`src/rtl/key_move_queue.sv`:
```
`default_nettype none
// +--------------------------------------------------------------------------+
// | Module   : key_move_queue                                                |
// | Purpose  : Turns the keypad scanner's held-key level into discrete maze   |
// |            move commands (one per press, auto-repeat for held direction  |
// |            keys) and buffers them in a first-word-fall-through FIFO.     |
// | Ports    : clk        - system clock, rising edge                         |
// |            reset      - asynchronous active-high reset                   |
// |            key_valid  - scanner key-present level (asynchronous)         |
// |            key_value  - scanner key code 0..15                           |
// |            cmd_pop    - consumer takes the head entry this cycle         |
// |            cmd_valid  - FIFO non-empty                                   |
// |            cmd        - head command, 0 when empty                       |
// |            overflow   - sticky, a command was dropped on a full FIFO     |
// | Revision : 1.0 - initial release                                         |
// +--------------------------------------------------------------------------+
module key_move_queue #(
  parameter int HOLD_CYCLES   = 25_000_000,
  parameter int REPEAT_CYCLES = 10_000_000,
  parameter int DEPTH_LOG2    = 2
) (
  input  logic       clk,
  input  logic       reset,
  input  logic       key_valid,
  input  logic [3:0] key_value,
  input  logic       cmd_pop,
  output logic       cmd_valid,
  output logic [2:0] cmd,
  output logic       overflow
);

  localparam int MAX_CYC = (HOLD_CYCLES > REPEAT_CYCLES) ? HOLD_CYCLES : REPEAT_CYCLES;
  localparam int CNT_W   = (MAX_CYC > 2) ? $clog2(MAX_CYC) : 1;
  localparam int DEPTH   = 1 << DEPTH_LOG2;

  localparam logic [CNT_W-1:0]    HOLD_LAST   = CNT_W'(HOLD_CYCLES - 1);
  localparam logic [CNT_W-1:0]    REPEAT_LAST = CNT_W'(REPEAT_CYCLES - 1);
  localparam logic [DEPTH_LOG2:0] FULL_COUNT  = (DEPTH_LOG2 + 1)'(DEPTH);

  typedef enum logic [1:0] {
    S_IDLE   = 2'd0,
    S_HOLD   = 2'd1,
    S_REPEAT = 2'd2,
    S_WAIT   = 2'd3
  } state_t;

  // Two-flop synchronizers for the scanner signals.
  logic       v_s1, v_s2;
  logic [3:0] k_s1, k_s2;

  always_ff @(posedge clk or posedge reset) begin
    if (reset) begin
      v_s1 <= 1'b0;
      v_s2 <= 1'b0;
      k_s1 <= 4'd0;
      k_s2 <= 4'd0;
    end else begin
      v_s1 <= key_valid;
      v_s2 <= v_s1;
      k_s1 <= key_value;
      k_s2 <= k_s1;
    end
  end

  // Key code to move command.
  logic [2:0] mapped_cmd;
  logic       mapped_dir;

  always_comb begin
    mapped_cmd = 3'd0;
    case (k_s2)
      4'd1:    mapped_cmd = 3'd1;
      4'd4:    mapped_cmd = 3'd2;
      4'd6:    mapped_cmd = 3'd3;
      4'd9:    mapped_cmd = 3'd4;
      4'd0:    mapped_cmd = 3'd5;
      4'd15:   mapped_cmd = 3'd6;
      default: mapped_cmd = 3'd0;
    endcase
  end

  assign mapped_dir = (mapped_cmd >= 3'd1) && (mapped_cmd <= 3'd4);

  // Press / auto-repeat FSM.
  state_t           state, state_nxt;
  logic [CNT_W-1:0] cnt, cnt_nxt;
  logic [2:0]       latched, latched_nxt;
  logic             push;

  always_ff @(posedge clk or posedge reset) begin
    if (reset) begin
      state   <= S_IDLE;
      cnt     <= '0;
      latched <= 3'd0;
    end else begin
      state   <= state_nxt;
      cnt     <= cnt_nxt;
      latched <= latched_nxt;
    end
  end

  always_comb begin
    state_nxt   = state;
    cnt_nxt     = cnt;
    latched_nxt = latched;
    push        = 1'b0;
    case (state)
      S_IDLE: begin
        if (v_s2) begin
          latched_nxt = mapped_cmd;
          cnt_nxt     = '0;
          if (mapped_dir) begin
            push      = 1'b1;
            state_nxt = S_HOLD;
          end else begin
            // Restart/pause push once; unmapped codes push nothing.
            push      = (mapped_cmd != 3'd0);
            state_nxt = S_WAIT;
          end
        end
      end
      S_HOLD: begin
        if (cnt == HOLD_LAST) begin
          push      = 1'b1;
          cnt_nxt   = '0;
          state_nxt = S_REPEAT;
        end else begin
          cnt_nxt = cnt + CNT_W'(1);
        end
      end
      S_REPEAT: begin
        if (cnt == REPEAT_LAST) begin
          push    = 1'b1;
          cnt_nxt = '0;
        end else begin
          cnt_nxt = cnt + CNT_W'(1);
        end
      end
      S_WAIT:  state_nxt = S_WAIT;
      default: state_nxt = S_IDLE;
    endcase
    // A release overrides everything, including a same-cycle expiry.
    if (!v_s2) begin
      state_nxt = S_IDLE;
      cnt_nxt   = '0;
      push      = 1'b0;
    end
  end

  // First-word-fall-through FIFO.
  logic [2:0]            mem [DEPTH];
  logic [DEPTH_LOG2-1:0] wr_ptr, rd_ptr;
  logic [DEPTH_LOG2:0]   count;
  logic                  full, do_pop, do_push;

  assign full    = (count == FULL_COUNT);
  assign do_pop  = cmd_pop && cmd_valid;
  // When full, a simultaneous pop frees the slot the write lands in.
  assign do_push = push && (!full || do_pop);

  always_ff @(posedge clk) begin
    if (do_push) begin
      mem[wr_ptr] <= latched_nxt;
    end
  end

  always_ff @(posedge clk or posedge reset) begin
    if (reset) begin
      wr_ptr   <= '0;
      rd_ptr   <= '0;
      count    <= '0;
      overflow <= 1'b0;
    end else begin
      if (do_push) wr_ptr <= wr_ptr + DEPTH_LOG2'(1);
      if (do_pop)  rd_ptr <= rd_ptr + DEPTH_LOG2'(1);
      case ({do_push, do_pop})
        2'b10:   count <= count + (DEPTH_LOG2 + 1)'(1);
        2'b01:   count <= count - (DEPTH_LOG2 + 1)'(1);
        default: count <= count;
      endcase
      if (push && full && !do_pop) overflow <= 1'b1;
    end
  end

  assign cmd_valid = (count != '0);
  assign cmd       = cmd_valid ? mem[rd_ptr] : 3'd0;

endmodule
`default_nettype wire

```
`config.mk`:
```
export PLATFORM = ihp-sg13g2
export DESIGN_NAME = key_move_queue
export DESIGN_NICKNAME = d
export VERILOG_FILES = /design/src/rtl/key_move_queue.sv
export SDC_FILE = /design/constraint.sdc
export NUM_CORES = 1
export LEC_CHECK = 0
export BUFFER_PORTS_ARGS = -buffer_cell sg13g2_buf_2
export CAP_MARGIN = 0
export CORE_MARGIN = 24
export CORE_UTILIZATION = 54
export DETAILED_ROUTE_END_ITERATION = 8
export PLACE_DENSITY_LB_ADDON = 0.15
export SKIP_CTS_REPAIR_TIMING = 1
export SYNTH_ARGS = -nofsm -noshare
export SYNTH_HDL_FRONTEND = slang
export SYNTH_SLANG_ARGS = --single-unit
```
`constraint.sdc`:
```
create_clock -name clk -period 2 [get_ports clk]
set_clock_uncertainty 0.15 [all_clocks]
set_input_delay 0.4 -clock clk [delete_from_list [all_inputs] [get_ports clk]]
set_output_delay 0.4 -clock clk [all_outputs]
set_load 0.02 [all_outputs]
```
Word level (Yosys, flattened, before mapping)
Memory sizes are Yosys's and may differ from the RTL's.
Cells that the tools add are included.
{ "word_totals": {"register_bits": 48, "ramBits": 12, "input_bits": 8, "output_inout_bits": 5, "wordCells": 69, "mem_count": 1} }
{ "memory_table": {"columns": ["name", "depth", "width", "read_ports", "rd_ports_with_merged_regs", "write_ports", "line", "rtl"], "rows": [
  ["mem", 4, 3, 1, 0, 1, "151", "logic [2:0] mem [DEPTH];"]
]} }
{ "classes": {"addsub": 5, "magnitude_cmp": 2, "eq_ne": 16, "n_mux": 20, "n_reduce_logical": 14} }
{ "ops": {"columns": ["op", "n"], "rows": [
  ["$mux W25", 3],
  ["$pmux W25 S3", 1],
  ["$add A25 B1 Y25 const B", 1],
  ["$eq A25 B24 Y1 const B", 1],
  ["$eq A25 B25 Y1 const B", 1],
  ["$pmux W3 S6", 1],
  ["$mux W3", 3],
  ["$eq A4 B3 Y1 const B", 2],
  ["$eq A4 B4 Y1 const B", 2],
  ["$ne A4 B1 Y1 const B", 2],
  ["$eq A2 B2 Y1 const B", 3],
  ["$mux W1", 6],
  ["$mux W2", 3],
  ["$pmux W2 S3", 1],
  ["$pmux W3 S2", 1],
  ["$reduce_bool A3 Y1", 2],
  ["$logic_and A1 B1 Y1", 5],
  ["$add A2 B1 Y2 const B", 2],
  ["$eq A2 B1 Y1 const B", 2],
  ["$eq A4 B1 Y1 const B", 1],
  ["$logic_not A4 Y1", 1],
  ["$add A3 B1 Y3 const B", 1],
  ["$eq A3 B3 Y1 const B", 1],
  ["$ge A3 B1 Y1 const B", 1],
  ["other kinds (9)", 10]
]} }

Longest topological paths before layout
Gate-level depths: netlist of run 1.
{ "logic_depth": {"ltp_word": 10, "ltp_mapped": 8, "depth_no_buf": 7} }

Worst setup path before layout of run 1
OpenSTA, ideal clock, no wires.
{ "synth_path": {"path_type": "flip-flop to flip-flop", "start": "reg cnt[1]", "end": "mem mem[0][1]", "setup_ns": 0.122, "arrival_time_ns": 1.558, "setup_slack_ns": 0.170, "path_stages_with_launch": 8, "path_buffers": 0, "period_less_slack_ns": 1.830, "cell_sequence": "dfrbpq_1 -> and4_1 -> nand4_1 -> nor4_2 -> a221oi_1 -> nand2b_2 -> nor4_2 -> mux2_1"} }
{ "synth_between": {"elab_chain_len": 7, "elab_cells_between_ends": 9, "classes_between": "2 x eq/ne; 6 x mux; 1 x reduce/logical"} }
{ "synth_lines": {"columns": ["element", "line", "rtl"], "rows": [
  ["start: declaration", "86", "logic [CNT_W-1:0] cnt, cnt_nxt;"],
  ["start signal: assignment", "97", "cnt <= cnt_nxt;"],
  ["$eq A25 B24 Y1 / $eq A25 B25 Y1 (equally long branches)", "132, 123", null],
  ["$mux W1 (on tied branches)", "132, 123", null],
  ["$pmux W1 S3 (*)", "107", "case (state)"],
  ["$mux W1 (*)", "143", "if (!v_s2) begin"],
  ["$logic_and A1 B1 Y1 (*)", "159", "assign do_push = push && (!full || do_pop);"],
  ["$mux W1 (*)", "162", "if (do_push) begin"],
  ["$mux W1 (not written as such) (*)", "163", "mem[wr_ptr] <= latched_nxt;"],
  ["end: declaration", "151", null]
]} }
Every way passes the cells marked *; elsewhere a longest branch is shown, timed or not.

Worst setup path after layout of run 1
Same ends and word-level chain as after synthesis.

==> results.tsv, run 1 <==
stage	metric	value	unit
detailed_routing	DR pass1 iterations	4	
logic_synthesis	top cell type by total area after synthesis	dfrbpq_1	
finish	ant diodes	0	
detailed_routing	DRC violations left	0	
sta	worst-case hold slack	42.4	ps
cts	Max clock buf depth	2	
logic_synthesis	most frequent cell after synthesis	dfrbpq_1	
hold_path	Hold Crit Depth	0	
floorplan	I/O pin cnt	13	
sta	Slew Viols, Final	0	
cts	Clock Sinks	60	
setup_path	R2R Path Start	cnt[1]	
sta	Least-Margin Pin Slew	308	ps
logic_synthesis	Syn Area/Cell	18.2	um2
hold_path	Hold Path Sink	v_s2	
cts	CTS Buf Count	17	
place	port bufs	12	
global_route	largest net degree at the start of global routing	17	
floorplan	Rows	26	
global_route	first-pass GRT wire length	14200	um
logic_synthesis	Synth top cells by count	60 x dfrbpq_1, 29 x nor2_1, 22 x inv_1	
global_route	global-route usage over all layers	5.76	%
pwr	Leakage	258	nW
finish	final core area utilization	63.7	%
place	hpwl dp	6330	um
detailed_routing	Total Wirelength	8520	um
hold_path	HP Start	v_s1	
logic_synthesis	synthesized flop and latch total	60	
finish	share of layout cells above drive strength 1	11.2	%
pwr	Peak VDD IR	0.00502	V
sta	max-fanout violation count	1	
setup_path	CP required	2060	ps
setup_path	Worst R2R End	mem[0][1]	
floorplan	die width	149	um
setup_path	crit path DAT	1910	ps
sta	Tcrit/Tclk final	92.5	%
logic_synthesis	ranking of synthesized cells by area	dfrbpq_1 53%, mux2_1 4.6%, xnor2_1 4.0%	
sta	Hold Fails Final Rpt	0	
global_route	vias in the first global route	2357	
setup_path	Setup Crit Path Kind	flip-flop to flip-flop	
setup_path	critical path startpoint category	flip-flop	
cts	CTS tree	done	
logic_synthesis	cells after synthesis	302	
global_route	grt total ovfl	0	
floorplan	die height	149	um
finish	Area growth syn-to-layout	14.9	%
setup_path	worst r2r path cells	7	
sta	setup violators final	0	
place	Placement Setup Slack	111	ps
cts	CTS H-tree lvls	4	
logic_synthesis	post-synthesis cell type count	32	
floorplan	Core Area	9910	um2
flow_run	maximum capacitance violations	0	
logic_synthesis	area share of the largest cell type after synthesis	53.5	%
detailed_routing	Routed Antenna Nets	0	
detailed_routing	WL/cell	23.2	um
detailed_routing	via count	2290	
setup_path	critical path peak fanout	6	
setup_path	Worst setup EP type	flip-flop	
cts	Clk Tree Root Cell	buf_4	
hold_path	Hold Path Class	flip-flop to flip-flop	
detailed_routing	Initial DRC Count	114	
detailed_routing	Via density	6.24	
place	GP Congestion	0.487	
setup_path	R2R Setup Slk	150	ps
floorplan	full die area	22200	um2
cts	Clk pin slew, worst setup/hold paths	30	ps
logic_synthesis	Synth warnings	1	
finish	nets	373	
status	failing checks	max-fanout violations	
sta	post-route minimum period	1850	ps
global_route	initial antenna violation count	0	
sta	Rel. slew slack	87.7	%
logic_synthesis	Synth Flop Type	dfrbpq_1	
sta	max frequency	541	MHz
finish	Finished Layout Cells	367	
place	Placed Cells incl. Taps	339	
cts	Skew-Pair Late Insertion Delay	330	ps
logic_synthesis	Seq/Total Area, Yosys	53.5	%
status	status	finished with violations	
floorplan	Initial Util	55.5	%
pwr	pwr/cell area	503	nW/um2
sta	final worst slack	151	ps
logic_synthesis	Mapped Area	5500	um2
floorplan	TAP cells	0	
pwr	Design Power	3.18	mW
[cells by family (layout without fill, tap and decap cells)]
group	Yosys count	after routing	synth area share, %
AND/OR/NAND/NOR	122	122	21.5
flip-flops	60	60	53.5
buffers and inverters	29	83	3.10
other	1	12	0.132
multiplexers	17	17	6.70
XOR/XNOR	20	20	5.28
AO/OA/AOI/OAI	53	53	9.77
[worst max-delay path, stage by stage (launching register included)]
cell	delay, ps
dfrbpq_1	230
and4_1	190
nand4_1	180
nor4_2	180
a221oi_1	120
nand2b_2	200
nor4_2	260
mux2_1	210
[layout make-up]
cell class	instances	area (um2)
flip-flops and latches	60	2940
fillers	496	3590
clock inverters	4	21.8
clock buffers	17	392
repair buffers	40	363
tie cells	12	87.1
multi-input cells	212	2390
inverters	22	120
[metal layers]
metal / GRT usage [%] / wire length (um) / up-vias
Metal2: 14.3 / 4260 / 1009
Metal1: - / - / 1233
Metal4: 0 / 271 / 0
Metal3: 9.32 / 3990 / 48
Metal5: 0 / 0 / -
[how the worst max path moves through the flow]
stage                       start   endpoint  slack, ps  cells after the start
after global placement     cnt[1]  mem[3][2]        170                      7
after detailed placement   cnt[5]  mem[3][1]        110                      7
after floorplan            cnt[1]  mem[0][1]        170                      7
after global routing      cnt[11]  mem[0][2]         -3                      8
final                      cnt[1]  mem[0][1]        150                      7
after CTS                  cnt[5]  mem[3][1]        100                      7
[through the flow]
stage / TNS [ps] / instance area, um2
5_1_grt: -3.05 / 6310
3_3_place_gp: 0 / 5790
4_1_cts: 0 / 6200
6_report: 0 / 6310
3_5_place_dp: 0 / 5790
2_1_floorplan: 0 / 5580
[power by group]
part / internal (mW) / switching (mW)
logic: 0.191 / 0.120
registers: 1.83 / 0.0885
clock network: 0.607 / 0.336
[cells in the final DEF (no fill, tap or decap), drive strengths merged, types with 12 or more instances in the layout]
cell type,n
mux2,14
nand2,16
dfrbpq,60
nor4,13
tiehi,12
xnor2,15
a21oi,19
nor3,18
o21ai,20
nor2,29
inv,26
buf,52
[sequential cells by signal (all words and copies together) (netlist names)]
register  cells
overflow      1
mem          12
state         2
latched       3
k_s2          4
k_s1          4
count         3
wr_ptr        2
v_s1          1
v_s2          1
cnt          25
rd_ptr        2
Power figures use the tool's default switching activity.
==> run 2, diff against run 1 <==
--- a/config.mk
+++ b/config.mk
@@ -11,6 +11,7 @@
 export CORE_UTILIZATION = 54
 export DETAILED_ROUTE_END_ITERATION = 8
 export PLACE_DENSITY_LB_ADDON = 0.15
+export SETUP_SLACK_MARGIN = 0.5
 export SKIP_CTS_REPAIR_TIMING = 1
 export SYNTH_ARGS = -nofsm -noshare
 export SYNTH_HDL_FRONTEND = slang
==> run 2 against run 1 <==
Net effect: the flow still finishes with violations (max-fanout violations); combinational power grew 9.6%; flip-flop and latch count is the same; clock power grew 9%; critical endpoint is now mem[0][2]; largest cell class unchanged; largest power group unchanged.
==> results.tsv, run 2 (synthesized netlist as in run 1, its figures left out) <==
stage	metric	value	unit	change
sta	TNS Setup	0	ps	unchanged
sta	Hold Fails Final Rpt	0		unchanged
detailed_routing	Initial DRC Count	215		was 114
cts	CTS Buf Count	17		unchanged
pwr	pwr/cell area	490	nW/um2	was 503 nW/um2
sta	post-route minimum period	1830	ps	was 1850 ps
finish	most frequent cells in the layout	49 x dfrbpq_1, 43 x buf_1, 25 x inv_1, 25 x nor2_1, 22 x buf_2		was 60 x dfrbpq_1, 29 x nor2_1, 26 x inv_1
pwr	Peak VDD IR	0.00681	V	was 0.00502 V
setup_path	critical path depth in cells	7		unchanged
setup_path	Critical Path Most Common Cell	nor4_2		unchanged
floorplan	Rows	26		unchanged
global_route	global-route usage over all layers	5.87	%	was 5.76%
setup_path	Slowest Stage Delay on Critical Path	240	ps	was 260 ps
finish	commonest non-fill, non-tap cell in the layout	dfrbpq_1		unchanged
setup_path	Worst setup EP type	flip-flop		unchanged
finish	biggest regs	cnt: 25 flops, mem: 12 flops		unchanged
setup_path	R2R Setup Slk	170	ps	was 150 ps
setup_path	Setup Crit Path Kind	flip-flop to flip-flop		unchanged
place	hpwl dp	6480	um	was 6330 um
finish	share of layout cells above drive strength 1	19.0	%	was 11.2%
sta	Slew Viols, Final	0		unchanged
status	failing checks	max-fanout violations		unchanged
finish	number of flip-flops in the largest register	25		unchanged
cts	Skew-Pair Late Insertion Delay	330	ps	about the same
setup_path	family with the most delay on the worst path	simple AND/OR/NAND/NOR gates		unchanged
setup_path	Buf+Inv Stages, Crit Path	0		unchanged
sta	Rel. slew slack	85.6	%	was 87.7%
sta	max frequency	545	MHz	was 541 MHz
global_route	largest net degree at the start of global routing	17		unchanged
finish	ant diodes	0		unchanged
finish	register with the most flip-flops	cnt		unchanged
setup_path	critical path peak fanout	6		unchanged
floorplan	die width	149	um	unchanged
floorplan	Core Area	9910	um2	unchanged
pwr	Design Power	3.29	mW	was 3.18 mW
sta	RSZ-0062 raised after global routing	yes		
sta	worst-case hold slack	42.1	ps	was 42.4 ps
setup_path	critical path, cell by cell	and4_1 -> nand4_1 -> nor4_2 -> a221oi_1 -> nand2b_2 -> nor4_2 -> mux2_1		unchanged
sta	Least-Margin Pin Slew	360	ps	was 308 ps
finish	Area growth syn-to-layout	22.3	%	was 14.9%
global_route	grt total ovfl	0		unchanged
place	GP Congestion	0.489		was 0.487
global_route	initial antenna violation count	0		unchanged
floorplan	die height	149	um	unchanged
setup_path	critical path startpoint category	flip-flop		unchanged
detailed_routing	via count	2452		was 2,290
global_route	vias in the first global route	2415		was 2,357
cts	CTS tree	done		unchanged
setup_path	CP required	2060	ps	about the same
detailed_routing	Routed Antenna Nets	0		unchanged
pwr	Leakage	241	nW	was 258 nW
sta	max-fanout violation count	1		unchanged
detailed_routing	Total Wirelength	9070	um	was 8520 um
cts	Clock Sinks	60		unchanged
cts	Max clock buf depth	2		unchanged
detailed_routing	WL/cell	22.6	um	was 23.2 um
setup_path	crit path DAT	1890	ps	was 1910 ps
detailed_routing	DRC violations left	0		unchanged
cts	CTS H-tree lvls	4		unchanged
setup_path	worst r2r path cells	7		unchanged
setup_path	slowest stage cell, crit path	nor4_2		unchanged
hold_path	Hold Path Class	flip-flop to flip-flop		unchanged
hold_path	Hold Crit Depth	0		unchanged
finish	nets	396		was 373
status	status	finished with violations		unchanged
floorplan	Initial Util	55.5	%	unchanged
sta	setup violators final	0		unchanged
finish	Layout fillers	458		was 496
global_route	first-pass GRT wire length	14400	um	was 14,200 um
cts	Clk Tree Root Cell	buf_4		unchanged
sta	Tcrit/Tclk final	91.7	%	was 92.5%
place	port bufs	12		unchanged
flow_run	maximum capacitance violations	0		unchanged
floorplan	I/O pin cnt	13		unchanged
detailed_routing	Via density	6.11		was 6.24
floorplan	full die area	22200	um2	unchanged
detailed_routing	DR pass1 iterations	4		unchanged
cts	Clk pin slew, worst setup/hold paths	30	ps	about the same
floorplan	TAP cells	0		unchanged
run 2: changes by cell type in the layout (fill, tap and decap cells not counted), sizes merged:
cell / previous run / this run
buf: 52 / 86
run 2: path summary, 6_finish.rpt:
kind                              end    start
hold reg to reg               k_s2[1]  k_s1[1]
setup reg to reg            mem[0][2]   cnt[1]
min in group asynchronous      cnt[8]    reset
hold / removal                k_s2[1]  k_s1[1]
setup / recovery            mem[0][2]   cnt[1]
max in group asynchronous  latched[2]    reset
run 2: report_power, final:
part | total (mW) | internal (mW) | switching (mW)
combinational | 0.341 | 0.208 | 0.134
sequential | 1.92 | 1.84 | 0.0854
clock | 1.03 | 0.669 | 0.360
total | 3.29 | 2.71 | 0.579
run 2: metal layers:
metal	GRT usage [%]	vias up	wire length, um
Metal2	13.8	1117	4550
Metal5	0	-	0
Metal3	10.0	43	4340
Metal4	0	0	186
Metal1	-	1292	-
run 2: metrics by stage:
| stage | cells | utilization, % | area [um2] | worst slack (ps) |
|---|---|---|---|---|
| 6_report | 401 | 67.9 | 6720 | 166 |
| 3_3_place_gp | 340 | 58.6 | 5800 | 166 |
| 5_1_grt | 401 | 67.9 | 6720 | 75.8 |
| 2_1_floorplan | 313 | - | 5580 | 225 |
| 3_5_place_dp | 340 | 58.6 | 5800 | 142 |
| 4_1_cts | 372 | 63.6 | 6300 | 127 |
run 2: cell type report:
cell class / count / area [um2] / share of cell area (%)
Tie cell: 12 / 87.1 / 1.30
Clock buffer: 28 / 472 / 7.02
Inverter: 22 / 122 / 1.81
Clock inverter: 4 / 21.8 / 0.324
Sequential cell: 60 / 2960 / 44.0
Timing Repair Buffer: 63 / 599 / 8.91
Multi-Input combinational cell: 212 / 2460 / 36.6
run 2: worst register-to-register path: cells and delay by family, from the launching register on:
kind               cells  stage delay [ps]
AOI/OAI and AO/OA      1              140
DFF                    1              220
muxes                  1              210
and+or+nand+nor        5              990
==> run 3, diff against run 2 <==
--- a/config.mk
+++ b/config.mk
@@ -10,7 +10,9 @@
 export CORE_MARGIN = 24
 export CORE_UTILIZATION = 54
 export DETAILED_ROUTE_END_ITERATION = 8
+export GPL_TIMING_DRIVEN = 0
 export PLACE_DENSITY_LB_ADDON = 0.15
+export REMOVE_ABC_BUFFERS = 1
 export SETUP_SLACK_MARGIN = 0.5
 export SKIP_CTS_REPAIR_TIMING = 1
 export SYNTH_ARGS = -nofsm -noshare
==> run 3 against run 2 <==
Net effect: the run still ends with max-fanout violations unresolved; fmax is 6.5% lower; count of clock-buffer cells in the layout is 11 lower; non-clock buffer count is 30 higher; first-iteration DRC count is 10% lower; combinational power is 7.9% higher; critical path type unchanged; largest cell class unchanged.
==> results.tsv, run 3 (synthesized netlist as in run 1, its figures left out) <==
stage	metric	value	unit	change
detailed_routing	Initial DRC Count	193		was 215
cts	CTS tree	done		unchanged
sta	Slew Viols, Final	0		unchanged
finish	biggest regs	cnt: 25 flops, mem: 12 flops		unchanged
finish	fin area	6950	um2	was 6720 um2
finish	ant diodes	0		unchanged
finish	register with the most flip-flops	cnt		unchanged
detailed_routing	wl on Metal2	5010	um	was 4550 um
floorplan	TAP cells	0		unchanged
cts	Clk Tree Root Cell	buf_4		unchanged
finish	nets	426		was 396
detailed_routing	via count	2547		was 2,452
hold_path	Hold Path Class	flip-flop to flip-flop		unchanged
sta	Hold Fails Final Rpt	0		unchanged
detailed_routing	DR pass1 iterations	4		unchanged
finish	share of layout cells above drive strength 1	21.0	%	was 19.0%
global_route	initial antenna violation count	0		unchanged
detailed_routing	Routed Antenna Nets	0		unchanged
place	port bufs	12		unchanged
global_route	first-pass GRT wire length	14100	um	was 14,400 um
finish	Finished Layout Cells	420		was 401
finish	Area growth syn-to-layout	26.4	%	was 22.3%
sta	max frequency	510	MHz	was 545 MHz
setup_path	CP required	2060	ps	about the same
finish	commonest non-fill, non-tap cell in the layout	buf_1		was dfrbpq_1
cts	Max clock buf depth	2		unchanged
setup_path	crit path DAT	2020	ps	was 1890 ps
status	status	finished with violations		unchanged
cts	CTS H-tree lvls	4		unchanged
sta	Least-Margin Pin Slew	811	ps	was 360 ps
finish	most frequent cells in the layout	60 x buf_1, 44 x dfrbpq_1, 27 x nor2_1		was 49 x dfrbpq_1, 43 x buf_1, 25 x inv_1, 25 x nor2_1, 22 x buf_2
sta	max-fanout violation count	1		unchanged
detailed_routing	DRC violations left	0		unchanged
place	GP Congestion	0.486		was 0.489
global_route	global-route usage over all layers	5.76	%	was 5.87%
global_route	largest net degree at the start of global routing	17		unchanged
detailed_routing	DR WL Metal3	4150	um	was 4340 um
sta	post-route minimum period	1960	ps	was 1830 ps
setup_path	Worst setup EP type	flip-flop		unchanged
flow_run	maximum capacitance violations	0		unchanged
floorplan	Core Area	9910	um2	unchanged
pwr	Peak VDD IR	0.00354	V	was 0.00681 V
setup_path	critical path startpoint category	flip-flop		unchanged
floorplan	Rows	26		unchanged
pwr	Leakage	228	nW	was 241 nW
floorplan	I/O pin cnt	13		unchanged
cts	Clock Sinks	60		unchanged
place	Area after DPL	5770	um2	was 5800 um2
floorplan	Initial Util	55.5	%	unchanged
setup_path	Setup Crit Path Kind	flip-flop to flip-flop		unchanged
sta	setup violators final	0		unchanged
sta	RSZ-0062 raised after global routing	yes		unchanged
detailed_routing	Via density	6.06		was 6.11
cts	CTS Buf Count	17		unchanged
detailed_routing	WL/cell	22.6	um	about the same
place	Placed Cells incl. Taps	337		was 340
sta	Tcrit/Tclk final	98.1	%	was 91.7%
global_route	grt total ovfl	0		unchanged
global_route	vias in the first global route	2388		was 2,415
floorplan	full die area	22200	um2	unchanged
detailed_routing	Total Wirelength	9480	um	was 9070 um
status	failing checks	max-fanout violations		unchanged
floorplan	die width	149	um	unchanged
sta	Rel. slew slack	67.7	%	was 85.6%
setup_path	critical path peak fanout	6		unchanged
detailed_routing	Metal4 Routed Length	320	um	was 186 um
place	hpwl dp	6210	um	was 6480 um
pwr	pwr/cell area	465	nW/um2	was 490 nW/um2
cts	Skew-Pair Late Insertion Delay	330	ps	about the same
sta	final worst slack	38.9	ps	was 166 ps
cts	Clk pin slew, worst setup/hold paths	30	ps	about the same
floorplan	die height	149	um	unchanged
place	Placement Setup Slack	-281	ps	was 142 ps
finish	number of flip-flops in the largest register	25		unchanged
==> run 3: metal layers <==
metal   up-vias  track usage (%)  share of wire, %
Metal1     1345                -                 -
Metal2     1128             13.9                53
Metal3       74             9.63                44
Metal4        0                0               3.4
Metal5        -                0                 0
==> run 3: metrics by stage <==
stage / util (%) / setup TNS [ps] / total power [mW] / hold WS (ps)
floorplan: - / 0 / 2.16 / 33.6
global placement: 56.9 / -2170 / 2.22 / 33.7
detailed placement: 58.3 / -2920 / 2.24 / 34.5
CTS: 62.4 / -3170 / 3.19 / -1.09
global route: 70.1 / -84.0 / 3.35 / 49.7
finish: 70.1 / 0 / 3.23 / 43.5
==> run 3: worst paths after layout <==
| path | startpoint | cells past startpoint | slack [ps] | end |
|---|---|---|---|---|
| min reg2reg | k_s1[2] | 0 | 40 | k_s2[2] |
| min | k_s1[2] | 0 | 40 | k_s2[2] |
| max in group asynchronous | reset | 5 | 840 | k_s2[2] |
| max | cnt[1] | 9 | 40 | mem[2][0] |
| min in group asynchronous | reset | 3 | 290 | wr_ptr[1] |
| max reg2reg | cnt[1] | 9 | 40 | mem[2][0] |
==> run 3: worst max-delay path, cell delays in order, from the launching register on <==
cell and delay, ps:
dfrbpq_2 220, and4_1 200, nand4_1 170, nor4_2 210
a221oi_1 180, nand2b_2 160, buf_8 100, nor4_2 150
buf_2 140, mux2_1 170
==> run 3: where the power goes <==
| group | total (mW) | switching (mW) | internal (mW) |
|---|---|---|---|
| Sequential | 1.92 | 0.0791 | 1.84 |
| Combinational | 0.368 | 0.142 | 0.226 |
| Clock | 0.946 | 0.339 | 0.607 |
==> run 3: layout make-up <==
class,instances,area [um2]
Multi-Input combinational cell,212,2470
Sequential cell,60,2970
Inverter,22,131
Fill cell,462,2960
Tie cell,12,87.1
Clock buffer,17,392
Clock inverter,4,21.8
Timing Repair Buffer,93,875
